### src/rtl/instruction_sequencer.sv
// -----------------------------------------------------------------------------
// instruction_sequencer
//   Fetch/decode/execute controller for the micro_8bits core. It uses a
//   two-word instruction format: an opcode followed by an immediate/operand
//   word. Both memory ports use a ready/ack handshake, so the memory can insert
//   wait states. The controller has CALL/RET with a return-address stack, a
//   HALT state and sticky stack-fault detection. It drives the ALU through
//   exec, ir, ibr and mbr.
//
//   Optional build macro: SEQ_TRAP_EN
//     defined   : a stack fault sets stack_fault, loads PC with TRAP_VECTOR,
//                 empties the stack and resumes fetching.
//     undefined : a stack fault sets stack_fault and halts.
//                 TRAP_VECTOR has no effect in this build.
//
// Ports:
//   clk          rising-edge clock
//   arst         asynchronous active-high reset
//   inst_addr    program counter (registered)
//   inst_data    instruction word at inst_addr
//   inst_valid   inst_data valid this cycle
//   mem_addr     data memory address / MAR (registered)
//   mem_data_i   data memory read data
//   mem_data_o   data memory write data (registered)
//   mem_we       write strobe, meaningful only while mem_req is high
//   mem_req      memory access request
//   mem_ack      access complete; ignored while mem_req is low
//   exec         one-cycle ALU execute pulse
//   flags        ALU flags, indexed by `ZERO / `CARRY / `NEG / `OV
//   ar           accumulator
//   ir           instruction register
//   ibr          immediate buffer register
//   mbr          memory read buffer
//   halted       sequencer stopped (left only by arst)
//   stack_fault  sticky stack overflow/underflow indicator
// -----------------------------------------------------------------------------

`ifndef ZERO
`define ZERO 0
`endif
`ifndef CARRY
`define CARRY 1
`endif
`ifndef NEG
`define NEG 2
`endif
`ifndef OV
`define OV 3
`endif

module instruction_sequencer #(
    parameter int unsigned INST_ADDR_WIDTH = 8,
    parameter int unsigned INST_DATA_WIDTH = 8,
    parameter int unsigned MEM_ADDR_WIDTH  = 8,
    parameter int unsigned MEM_DATA_WIDTH  = 8,
    parameter int unsigned STACK_DEPTH     = 4,
    parameter int unsigned TRAP_VECTOR     = 0
) (
    input  logic                       clk,
    input  logic                       arst,
    output logic [INST_ADDR_WIDTH-1:0] inst_addr,
    input  logic [INST_DATA_WIDTH-1:0] inst_data,
    input  logic                       inst_valid,
    output logic [MEM_ADDR_WIDTH-1:0]  mem_addr,
    input  logic [MEM_DATA_WIDTH-1:0]  mem_data_i,
    output logic [MEM_DATA_WIDTH-1:0]  mem_data_o,
    output logic                       mem_we,
    output logic                       mem_req,
    input  logic                       mem_ack,
    output logic                       exec,
    input  logic [3:0]                 flags,
    input  logic [MEM_DATA_WIDTH-1:0]  ar,
    output logic [INST_DATA_WIDTH-1:0] ir,
    output logic [INST_DATA_WIDTH-1:0] ibr,
    output logic [MEM_DATA_WIDTH-1:0]  mbr,
    output logic                       halted,
    output logic                       stack_fault
);

    localparam int unsigned IAW = INST_ADDR_WIDTH;
    localparam int unsigned MAW = MEM_ADDR_WIDTH;
    localparam int unsigned MDW = MEM_DATA_WIDTH;

    // Stack pointer counts entries (0..STACK_DEPTH). The storage index is
    // rounded up to a power of two so index and pointer widths line up.
    localparam int unsigned SPW         = $clog2(STACK_DEPTH + 1);
    localparam int unsigned IDXW        = (STACK_DEPTH > 1) ? $clog2(STACK_DEPTH) : 1;
    localparam int unsigned STACK_SLOTS = 1 << IDXW;

    localparam logic [IAW-1:0] TRAP_PC = IAW'(TRAP_VECTOR);

`ifdef SEQ_TRAP_EN
    localparam bit TRAP_EN = 1'b1;
`else
    localparam bit TRAP_EN = 1'b0;
`endif

    // Opcode map (8-bit view of the instruction register)
    localparam logic [7:0] OP_NOP     = 8'h00;
    localparam logic [7:0] OP_LOAD_X  = 8'h01;
    localparam logic [7:0] OP_STORE_X = 8'h02;
    localparam logic [7:0] OP_STORE_I = 8'h03;
    localparam logic [7:0] OP_JMP     = 8'h10;
    localparam logic [7:0] OP_JZ      = 8'h11;
    localparam logic [7:0] OP_JC      = 8'h12;
    localparam logic [7:0] OP_JN      = 8'h13;
    localparam logic [7:0] OP_JV      = 8'h14;
    localparam logic [7:0] OP_CALL    = 8'h20;
    localparam logic [7:0] OP_RET     = 8'h21;
    localparam logic [7:0] OP_HALT    = 8'hFF;

    typedef enum logic [2:0] {
        S_FETCH,
        S_DECODE,
        S_READ_MEM,
        S_WRITE_MEM,
        S_EXECUTE,
        S_HALT
    } state_t;

    state_t           state;
    logic [IAW-1:0]   pc;
    logic [MAW-1:0]   mar;
    logic [SPW-1:0]   sp;
    logic [IAW-1:0]   stack_mem [STACK_SLOTS];

    logic [7:0]       op_c;
    logic             is_store_x_c;
    logic             is_store_i_c;
    logic             is_read_c;
    logic             is_halt_c;
    logic             take_c;
    logic             push_c;
    logic             pop_c;
    logic             overflow_c;
    logic             underflow_c;
    logic [IAW-1:0]   pc_rel_c;

    assign inst_addr = pc;
    assign mem_addr  = mar;

    // Opcode classification used in DECODE
    assign op_c         = 8'(ir);
    assign is_store_x_c = (op_c == OP_STORE_X);
    assign is_store_i_c = (op_c == OP_STORE_I);
    assign is_read_c    = (op_c == OP_LOAD_X) ||
                          (op_c[7:2] == 6'b010000) ||
                          (op_c[7:2] == 6'b100000);
    assign is_halt_c    = (op_c == OP_HALT);

    // Control-flow decision used in EXECUTE
    always_comb begin
        take_c = 1'b0;
        push_c = 1'b0;
        pop_c  = 1'b0;
        case (op_c)
            OP_JMP:  take_c = 1'b1;
            OP_JZ:   take_c = flags[`ZERO];
            OP_JC:   take_c = flags[`CARRY];
            OP_JN:   take_c = flags[`NEG];
            OP_JV:   take_c = flags[`OV];
            OP_CALL: push_c = 1'b1;
            OP_RET:  pop_c  = 1'b1;
            OP_NOP:  take_c = 1'b0;
            default: take_c = 1'b0;
        endcase
    end

    assign overflow_c  = push_c && (sp == SPW'(STACK_DEPTH));
    assign underflow_c = pop_c && (sp == '0);

    // PC is already past the operand here; relative target wraps naturally
    assign pc_rel_c = pc + IAW'(ibr);

    // Sequencer state machine and all registered outputs
    always_ff @(posedge clk or posedge arst) begin
        if (arst) begin
            state       <= S_FETCH;
            pc          <= '0;
            mar         <= '0;
            mem_data_o  <= '0;
            mem_we      <= 1'b0;
            mem_req     <= 1'b0;
            exec        <= 1'b0;
            ir          <= '0;
            ibr         <= '0;
            mbr         <= '0;
            halted      <= 1'b0;
            stack_fault <= 1'b0;
            sp          <= '0;
            for (int i = 0; i < STACK_SLOTS; i++) begin
                stack_mem[i] <= '0;
            end
        end else begin
            exec <= 1'b0;
            case (state)
                S_FETCH: begin
                    if (inst_valid) begin
                        ir    <= inst_data;
                        pc    <= pc + IAW'(1);
                        state <= S_DECODE;
                    end
                end

                // Memory request is raised on the transition so it is
                // already high in the first cycle of the access state.
                S_DECODE: begin
                    if (inst_valid) begin
                        ibr <= inst_data;
                        pc  <= pc + IAW'(1);
                        if (is_store_x_c) begin
                            mar        <= MAW'(inst_data);
                            mem_data_o <= ar;
                            mem_req    <= 1'b1;
                            mem_we     <= 1'b1;
                            state      <= S_WRITE_MEM;
                        end else if (is_store_i_c) begin
                            mar        <= MAW'(ar);
                            mem_data_o <= MDW'(inst_data);
                            mem_req    <= 1'b1;
                            mem_we     <= 1'b1;
                            state      <= S_WRITE_MEM;
                        end else if (is_read_c) begin
                            mar     <= MAW'(inst_data);
                            mem_req <= 1'b1;
                            mem_we  <= 1'b0;
                            state   <= S_READ_MEM;
                        end else if (is_halt_c) begin
                            halted <= 1'b1;
                            state  <= S_HALT;
                        end else begin
                            exec  <= 1'b1;
                            state <= S_EXECUTE;
                        end
                    end
                end

                S_READ_MEM: begin
                    if (mem_ack) begin
                        mbr     <= mem_data_i;
                        mem_req <= 1'b0;
                        exec    <= 1'b1;
                        state   <= S_EXECUTE;
                    end
                end

                S_WRITE_MEM: begin
                    if (mem_ack) begin
                        mem_req <= 1'b0;
                        mem_we  <= 1'b0;
                        exec    <= 1'b1;
                        state   <= S_EXECUTE;
                    end
                end

                // Stack faults leave PC and stack untouched unless trapping
                S_EXECUTE: begin
                    state <= S_FETCH;
                    if (overflow_c || underflow_c) begin
                        stack_fault <= 1'b1;
                        if (TRAP_EN) begin
                            pc <= TRAP_PC;
                            sp <= '0;
                        end else begin
                            halted <= 1'b1;
                            state  <= S_HALT;
                        end
                    end else if (push_c) begin
                        stack_mem[IDXW'(sp)] <= pc;
                        sp                   <= sp + SPW'(1);
                        pc                   <= pc_rel_c;
                    end else if (pop_c) begin
                        pc <= stack_mem[IDXW'(sp - SPW'(1))];
                        sp <= sp - SPW'(1);
                    end else if (take_c) begin
                        pc <= pc_rel_c;
                    end
                end

                S_HALT: begin
                    halted <= 1'b1;
                end

                default: begin
                    state <= S_FETCH;
                end
            endcase
        end
    end

endmodule
### config.mk
export PLATFORM = ihp-sg13g2
export DESIGN_NAME = instruction_sequencer
export DESIGN_NICKNAME = d
export VERILOG_FILES = /design/src/rtl/instruction_sequencer.sv
export SDC_FILE = /design/constraint.sdc
export NUM_CORES = 1
export LEC_CHECK = 0
export BUFFER_PORTS_ARGS = -buffer_cell sg13g2_buf_4
export CORE_ASPECT_RATIO = 1.5
export CORE_UTILIZATION = 36
export DETAILED_ROUTE_END_ITERATION = 10
export GPL_ROUTABILITY_DRIVEN = 1
export PLACE_DENSITY = 0.58
export RECOVER_POWER = 50
export SLEW_MARGIN = 20
export SYNTH_ARGS = -nofsm -noshare
export SYNTH_HDL_FRONTEND = slang
export SYNTH_SLANG_ARGS = --single-unit
### constraint.sdc
create_clock -name clk -period 2 [get_ports clk]
set_input_delay 0.2 -clock clk [delete_from_list [all_inputs] [get_ports clk]]
set_output_delay 0.2 -clock clk [all_outputs]
set_load 0.02 [all_outputs]
==> results.py, run 1 <==
metrics = {
    "clock_network": {
        "worst_skew_pair_later_pin_latency_ns": 0.29,
        "htree_levels": 4,
        "post-cts-setup-buffer-count": 0,
        "ctsLongestPathBuffers": 2,
        "cts_made_buffers": 17,
        "number_of_clock_sinks": 91,
        "cts-resized-gates": 0,
        "post_cts_hold_buffer_count": 0,
        "cts_root_buf": "sg13g2_buf_8",
        "cts_tree": "built",
        "clk_transition_reported_paths_ns": 0.03,
    },
    "drt": {
        "drtPass1Iterations": 4,
        "route.detailed.drc": 0,
        "detailroute.via_count": 3937,
        "detail_route.vias_per_cell": 6.73,
        "ant_nets": 0,
        "drt_first_iter_violations": 292,
        "drt-total-wl_um": 18900,
        "wl_per_cell_um": 32.4,
    },
    "global_routing": {
        "grt_overflow": 0,
        "grt_util_all_layers_pct": 6.95,
        "grt_pass1_wl_um": 29100,
        "grt_antenna_before_repair": 0,
        "pin_count_of_the_biggest_net_entering_global_routing": 17,
        "via_count_of_the_first_global_routing_pass": 4046,
    },
    "placement": {
        "dpl-instance-area_um2": 10200,
        "place_inst": 563,
        "port-buffer-count": 84,
        "dp_hpwl_um": 15100,
        "gp_congestion": 0.555,
    },
    "worst_hold_path": {
        "hp-class": "input port to flip-flop",
    },
    "outcome": {
        "outcome": "finished, violations left",
        "failing_checks": "max-fanout violations",
    },
    "die": {
        "pin_count": 85,
        "die_height_um": 229,
        "tap-cell-count": 0,
        "core_region_area_um2": 24900,
        "die_x_um": 165,
        "die_area_um2": 37700,
        "start_util_pct": 36.4,
        "fp-row-count": 51,
    },
    "sta": {
        "setup_violations": 0,
        "drv_fanout": 1,
        "max_slew_margin_pct": 80.8,
        "timing.final.hold_violations": 0,
        "fin_tns_setup_ns": 0,
        "worstMarginPinSlew_ns": 0.483,
        "period_share_pct": 80.5,
        "report.final.slew_viol_count": 0,
        "finalClockSkew_ns": 0.00283,
        "min_period_ns": 1.61,
        "fmaxAchievable_mhz": 621,
        "grt_setup_unrepaired": "no",
    },
    "finish": {
        "layout.nets": 614,
        "final_design_area_no_fill_um2": 10700,
        "synthToLayoutAreaGrowth_pct": 18.4,
        "fillerInstances": 1507,
        "diodes": 0,
        "multi_input_comb_area_um2": 4060,
        "finalNonFillerCells": 585,
        "most_common_cell_after_layout_fill_and_taps_aside": "sg13g2_dfrbpq_1",
        "layout_common_cells": "91 x sg13g2_dfrbpq_1, 75 x sg13g2_mux2_1, 74 x sg13g2_buf_1",
        "finish.utilization_pct": 43.1,
        "area.sequential_um2": 4460,
        "drive_gt1_share_pct": 14.2,
    },
    "logic_synthesis": {
        "synthCells": 480,
        "yosysWarningCount": 1,
        "synth_area_um2": 9060,
        "synth.net_count": 512,
        "synth_sequential_area_ratio_pct": 49.2,
        "post_synth.cell_area_avg_um2": 18.9,
        "synth_cell_types": 37,
        "dominantRegCellSynth": "sg13g2_dfrbpq_1",
        "synth_seq_cells": 91,
    },
    "critical_path": {
        "critical_path_class": "flip-flop to flip-flop",
        "worst-path-max-fanout": 7,
        "arrival_ns": 1.78,
        "worst_setup_path_end_kind": "flip-flop",
        "cp-start-kind": "flip-flop",
        "critPathRequiredTime_ns": 2.17,
    },
    "power": {
        "leakagePower_uw": 0.949,
        "pwr_density_cell_nw_per_um2": 715,
        "vdd_drop_max_uv": 8530,
    },
    "job": {
        "drv_cap": 0,
    },
}
-- sequential cells by signal, indices dropped and copies added, names as in the netlist --
signal and cells:
exec 1, state 3, sp 3, mbr 8
inst_addr 8, ir 8, mem_req 1, stack_mem 32
mem_addr 8, ibr 8, stack_fault 1, mem_data_o 8
halted 1, mem_we 1
-- path summary, 6_finish.rpt --
path / slack (ns) / from / to / depth (start not counted)
worst max-delay path: 0.39 / ir[0]$_DFFE_PP0P_ / inst_addr[1]$_DFFE_PP0P_ / 8
worst min-delay path: 0.09 / mem_data_i[6] / mbr[6]$_DFFE_PP0P_ / 2
worst max register to register: 0.39 / ir[0]$_DFFE_PP0P_ / inst_addr[1]$_DFFE_PP0P_ / 8
worst min register to register: 0.28 / stack_fault$_DFFE_PP0P_ / stack_fault$_DFFE_PP0P_ / 1
max in group asynchronous: 0.79 / arst / mbr[3]$_DFFE_PP0P_ / 5
min in group asynchronous: 0.40 / arst / inst_addr[1]$_DFFE_PP0P_ / 2
-- power breakdown --
group	internal, µW	switching [µW]
logic	1130	1320
clock network	1200	556
registers	3100	363
total	5430	2240
-- cell families after synthesis --
group           synth area share [%]
compound gates                  10.1
xor+xnor                        1.76
buf+inv                         5.97
flops                           49.2
mux                             18.4
simple gates                    14.6
-- Yosys cell counts, types with 2 or more instances --
library cell | instances | area share (%)
sg13g2_and2_1 | 14 | 1.4
sg13g2_dfrbpq_1 | 91 | 49
sg13g2_buf_4 | 8 | 1.3
sg13g2_buf_1 | 24 | 1.9
sg13g2_nand3_1 | 15 | 1.5
sg13g2_or2_1 | 10 | 1.0
sg13g2_mux2_1 | 75 | 15
sg13g2_nand4_1 | 11 | 1.3
sg13g2_and3_1 | 4 | 0.56
sg13g2_nor2b_2 | 2 | 0.28
sg13g2_xor2_1 | 4 | 0.64
sg13g2_xnor2_1 | 7 | 1.1
sg13g2_mux4_1 | 8 | 3.4
sg13g2_o21ai_1 | 28 | 2.8
sg13g2_nand2_1 | 26 | 2.1
sg13g2_inv_1 | 16 | 0.96
sg13g2_or3_1 | 2 | 0.28
sg13g2_or4_1 | 3 | 0.48
sg13g2_nand3b_1 | 2 | 0.28
sg13g2_nor3_2 | 4 | 0.72
sg13g2_nor2b_1 | 3 | 0.30
sg13g2_nand2b_1 | 9 | 0.90
sg13g2_buf_2 | 12 | 1.2
sg13g2_a221oi_1 | 7 | 1.1
sg13g2_nor2_1 | 27 | 2.2
sg13g2_a21oi_1 | 40 | 4.0
sg13g2_a21o_1 | 8 | 1.1
sg13g2_nor4_2 | 2 | 0.48
sg13g2_a22oi_1 | 7 | 0.84
sg13g2_buf_8 | 2 | 0.52
sg13g2_nor3_1 | 3 | 0.30
-- through the flow --
stage               hold slack (ns)  setup WS (ns)  total power, µW
global route                 0.0701          0.267             8060
floorplan                     0.262         0.0206             5150
detailed placement            0.282          0.393             6050
global placement              0.272          0.425             5990
CTS                          0.0683          0.391             7830
finish                       0.0945          0.390             7670
-- routing by layer --
layer	GRT usage [%]	share of wire [%]	wire length [µm]	vias to the layer above
Metal1	-	-	-	1973
Metal3	9.89	41	7750	130
Metal2	18.6	55	10400	1832
Metal5	0	0.021	4	-
Metal4	0.203	4.1	776	2
-- final cells by class --
cell class / instances / share of cell area [%]
Timing Repair Buffer: 129 / 12.5
Clock inverter: 5 / 0.254
Sequential cell: 91 / 41.6
Clock buffer: 17 / 6.99
Inverter: 17 / 0.880
Multi-Input combinational cell: 326 / 37.9
-- critical path: stages, from the launching register on --
cell	delay, ns
sg13g2_dfrbpq_1	0.24
sg13g2_inv_1	0.09
sg13g2_buf_1	0.19
sg13g2_a21oi_1	0.07
sg13g2_or4_1	0.25
sg13g2_a21oi_1	0.29
sg13g2_buf_1	0.21
sg13g2_o21ai_1	0.07
sg13g2_a22oi_1	0.09
No activity file was read; power rests on OpenSTA's default activity.
==> run 2, diff against run 1 <==
ABC_AREA = 1   (was unset)
PLACE_DENSITY = 0.59   (was 0.58)
clock period = 1.3 ns   (was 2 ns; I/O delays follow)
==> results.py, run 2 <==
metrics = {
    "finish": {
        "drive_gt1_share_pct": 26.6,
        "final_design_area_no_fill_um2": 11500,
        "finish.utilization_pct": 50.2,
        "area.sequential_um2": 4470,
        "most_common_cell_after_layout_fill_and_taps_aside": "sg13g2_buf_1",
        "diodes": 0,
        "multi_input_comb_area_um2": 3460,
        "fillerInstances": 1354,
        "synthToLayoutAreaGrowth_pct": 37.6,
        "layout.nets": 759,
        "largest_reg_flops": 32,
        "layout_common_cells": "97 x sg13g2_buf_1, 87 x sg13g2_dfrbpq_1, 86 x sg13g2_buf_4",
        "registers.top_by_ff_count": "stack_mem",
    },
    "critical_path": {
        "critPathTopFamily": "simple AND/OR/NAND/NOR gates",
        "crit_buf_inv": 3,
        "critical_path.reg2reg.endpoint": "stack_mem[30]$_DFFE_PP0P_",
        "critical_path_class": "flip-flop to flip-flop",
        "regToRegSetupSlack_ns": -0.04,
        "timing.critical_path.slowest_cell_delay_ns": 0.18,
        "ff2ff_path_depth": 13,
        "cp-start-kind": "flip-flop",
        "critPathRequiredTime_ns": 1.46,
        "rr_startpoint": "ir[6]$_DFFE_PP0P_",
        "worst_setup_path_end_kind": "flip-flop",
        "worst-path-max-fanout": 8,
        "arrival_ns": 1.49,
        "critical-path-slowest-cell": "sg13g2_dfrbpq_2",
        "critical_path.cell_chain": "or2_1, nor2_2, inv_2, nor3_2, inv_2, a21oi_2, o21ai_1, and2_2, and2_2, nand2_2, buf_8, nand2_2, o21ai_1",
    },
    "logic_synthesis": {
        "synth_sequential_area_ratio_pct": 53.2,
        "synth.net_count": 554,
        "cell_accounting_for_the_most_synthesized_area": "sg13g2_dfrbpq_1",
        "synth_seq_cells": 91,
        "synth_area_um2": 8380,
        "dominantRegCellSynth": "sg13g2_dfrbpq_1",
        "yosysWarningCount": 1,
        "synth.area.top_cells": "sg13g2_dfrbpq_1 53%, sg13g2_o21ai_1 8.6%, sg13g2_nand2_1 7.0%, sg13g2_a21oi_1 3.7%, sg13g2_nor2_1 3.6%",
        "synth.most_common_cell": "sg13g2_dfrbpq_1",
        "post_synth.cell_area_avg_um2": 16.0,
        "synthCells": 522,
        "synth_cell_types": 33,
        "synth_largest_type_area_fraction_pct": 53.2,
        "netlist_top_cells_count": "91 x sg13g2_dfrbpq_1, 81 x sg13g2_nand2_1, 79 x sg13g2_o21ai_1, 46 x sg13g2_inv_1, 41 x sg13g2_nor2_1",
    },
    "global_routing": {
        "grt_overflow": 0,
        "grt_pass1_wl_um": 29600,
        "grt_antenna_before_repair": 0,
        "pin_count_of_the_biggest_net_entering_global_routing": 17,
        "via_count_of_the_first_global_routing_pass": 4359,
        "grt_util_all_layers_pct": 7.37,
    },
    "drt": {
        "detailroute.wirelength.metal3_um": 7100,
        "detailroute.via_count": 4370,
        "drt-total-wl_um": 19000,
        "metal2_length_um": 10900,
        "wl_per_cell_um": 25.6,
        "ant_nets": 0,
        "drt_first_iter_violations": 235,
        "metal4_wirelength_um": 937,
        "route.detailed.drc": 0,
        "drtPass1Iterations": 4,
        "detail_route.vias_per_cell": 5.91,
    },
    "worst_hold_path": {
        "hp-class": "input port to flip-flop",
        "worstHoldEndpoint": "ibr[1]$_DFFE_PP0P_",
        "worst_hold_path.num_cells": 3,
        "hold_start": "inst_data[1]",
    },
    "placement": {
        "dpl-instance-area_um2": 10200,
        "gp_congestion": 0.557,
        "dp_hpwl_um": 15300,
        "place_worst_setup_slack_ns": -0.0490,
        "port-buffer-count": 84,
    },
    "die": {
        "die_height_um": 222,
        "fp-row-count": 49,
        "core_region_area_um2": 22900,
        "start_util_pct": 36.5,
        "pin_count": 85,
        "tap-cell-count": 0,
        "die_x_um": 160,
        "die_area_um2": 35400,
    },
    "sta": {
        "report.final.slew_viol_count": 0,
        "timing.final.hold_violations": 0,
        "drv_fanout": 1,
        "min_period_ns": 1.34,
        "period_share_pct": 103,
        "setup_violations": 26,
        "finalClockSkew_ns": 0.00652,
        "postLayoutSetupSlackWorst_ns": -0.0357,
        "max_slew_margin_pct": 87.7,
        "worstMarginPinSlew_ns": 0.309,
        "grt_setup_unrepaired": "yes",
        "fmaxAchievable_mhz": 749,
    },
    "power": {
        "total_power_uw": 13200,
        "vdd_drop_max_uv": 12000,
        "pwr_density_cell_nw_per_um2": 1150,
        "leakagePower_uw": 0.790,
    },
    "outcome": {
        "failing_checks": "max-fanout violations, negative setup slack",
        "outcome": "finished, violations left",
    },
    "clock_network": {
        "number_of_clock_sinks": 91,
        "htree_levels": 4,
        "cts_root_buf": "sg13g2_buf_8",
        "clk_transition_reported_paths_ns": 0.03,
        "worst_skew_pair_later_pin_latency_ns": 0.30,
        "ctsLongestPathBuffers": 2,
        "cts_made_buffers": 17,
        "cts_tree": "built",
    },
    "job": {
        "drv_cap": 0,
    },
}
-- run 2: how the worst max path moves through the flow --
stage,start,end,cells past startpoint
6_report,ir[6]$_DFFE_PP0P_,stack_mem[30]$_DFFE_PP0P_,13
5_1_grt,inst_addr[0]$_DFFE_PP0P_,inst_addr[7]$_DFFE_PP0P_,17
4_1_cts,ir[7]$_DFFE_PP0P_,inst_addr[2]$_DFFE_PP0P_,13
3_5_place_dp,ir[4]$_DFFE_PP0P_,inst_addr[3]$_DFFE_PP0P_,14
3_3_place_gp,ir[4]$_DFFE_PP0P_,mem_addr[7]$_DFFE_PP0P_,10
2_1_floorplan,ir[6]$_DFFE_PP0P_,stack_mem[24]$_DFFE_PP0P_,15
-- run 2: metal layers --
layer | vias to the layer above | track usage, % | part of all wire (%)
Metal1 | 2244 | - | -
Metal2 | 1996 | 20.7 | 58
Metal3 | 130 | 9.77 | 37
Metal4 | 0 | 0.507 | 4.9
Metal5 | - | 0 | 0
-- run 2: cells by family (layout without fill, tap and decap cells) --
kind of cell,after synthesis,after routing,share of synthesized area [%]
DFF,91,91,53.2
xor gates and xnor gates,15,15,2.60
muxes,8,8,1.73
buffers and inverters,75,293,7.02
AOI/OAI and AO/OA,151,151,17.7
and+or+nand+nor,182,182,17.7
-- run 2: final cells by class --
| cell class | instances | area share [%] |
|---|---|---|
| Clock buffer | 27 | 7.13 |
| Clock inverter | 5 | 0.236 |
| Inverter | 52 | 2.63 |
| Multi-Input combinational cell | 356 | 30.0 |
| Sequential cell | 91 | 38.7 |
| Timing Repair Buffer | 209 | 21.3 |
-- run 2: worst register-to-register path, stage by stage, from the launching register on --
cell and delay (ns):
sg13g2_dfrbpq_2 0.18, sg13g2_or2_1 0.12, sg13g2_nor2_2 0.06, sg13g2_inv_2 0.04, sg13g2_nor3_2 0.13, sg13g2_inv_2 0.06
sg13g2_a21oi_2 0.06, sg13g2_o21ai_1 0.07, sg13g2_and2_2 0.11, sg13g2_and2_2 0.10, sg13g2_nand2_2 0.08, sg13g2_buf_8 0.11
sg13g2_nand2_2 0.04, sg13g2_o21ai_1 0.04
-- run 2: metrics by stage --
step / hold slack, ns / instances / TNS (ns)
floorplan: 0.212 / 522 / -1.69
global placement: 0.278 / 688 / 0
detailed placement: 0.283 / 688 / -0.463
CTS: 0.00146 / 736 / -0.106
global route: 0.00166 / 740 / -4.04
finish: 0.0175 / 740 / -0.424
-- run 2: power breakdown --
group	switching (µW)	internal (µW)	total [µW]
Sequential	488	5150	5640
Clock	889	1940	2830
Combinational	2550	2200	4760
-- run 2: what timing repair did --
item | 4_1_cts | 5_1_grt
pin swaps | 7 | 11
hold buffers | 2 | 3
setup buffers | 15 | 5
resized for setup | 8 | 48
endpoints found under the hold margin | 2 | 3
endpoints found under the setup margin | 34 | 68
cloned | 0 | 0
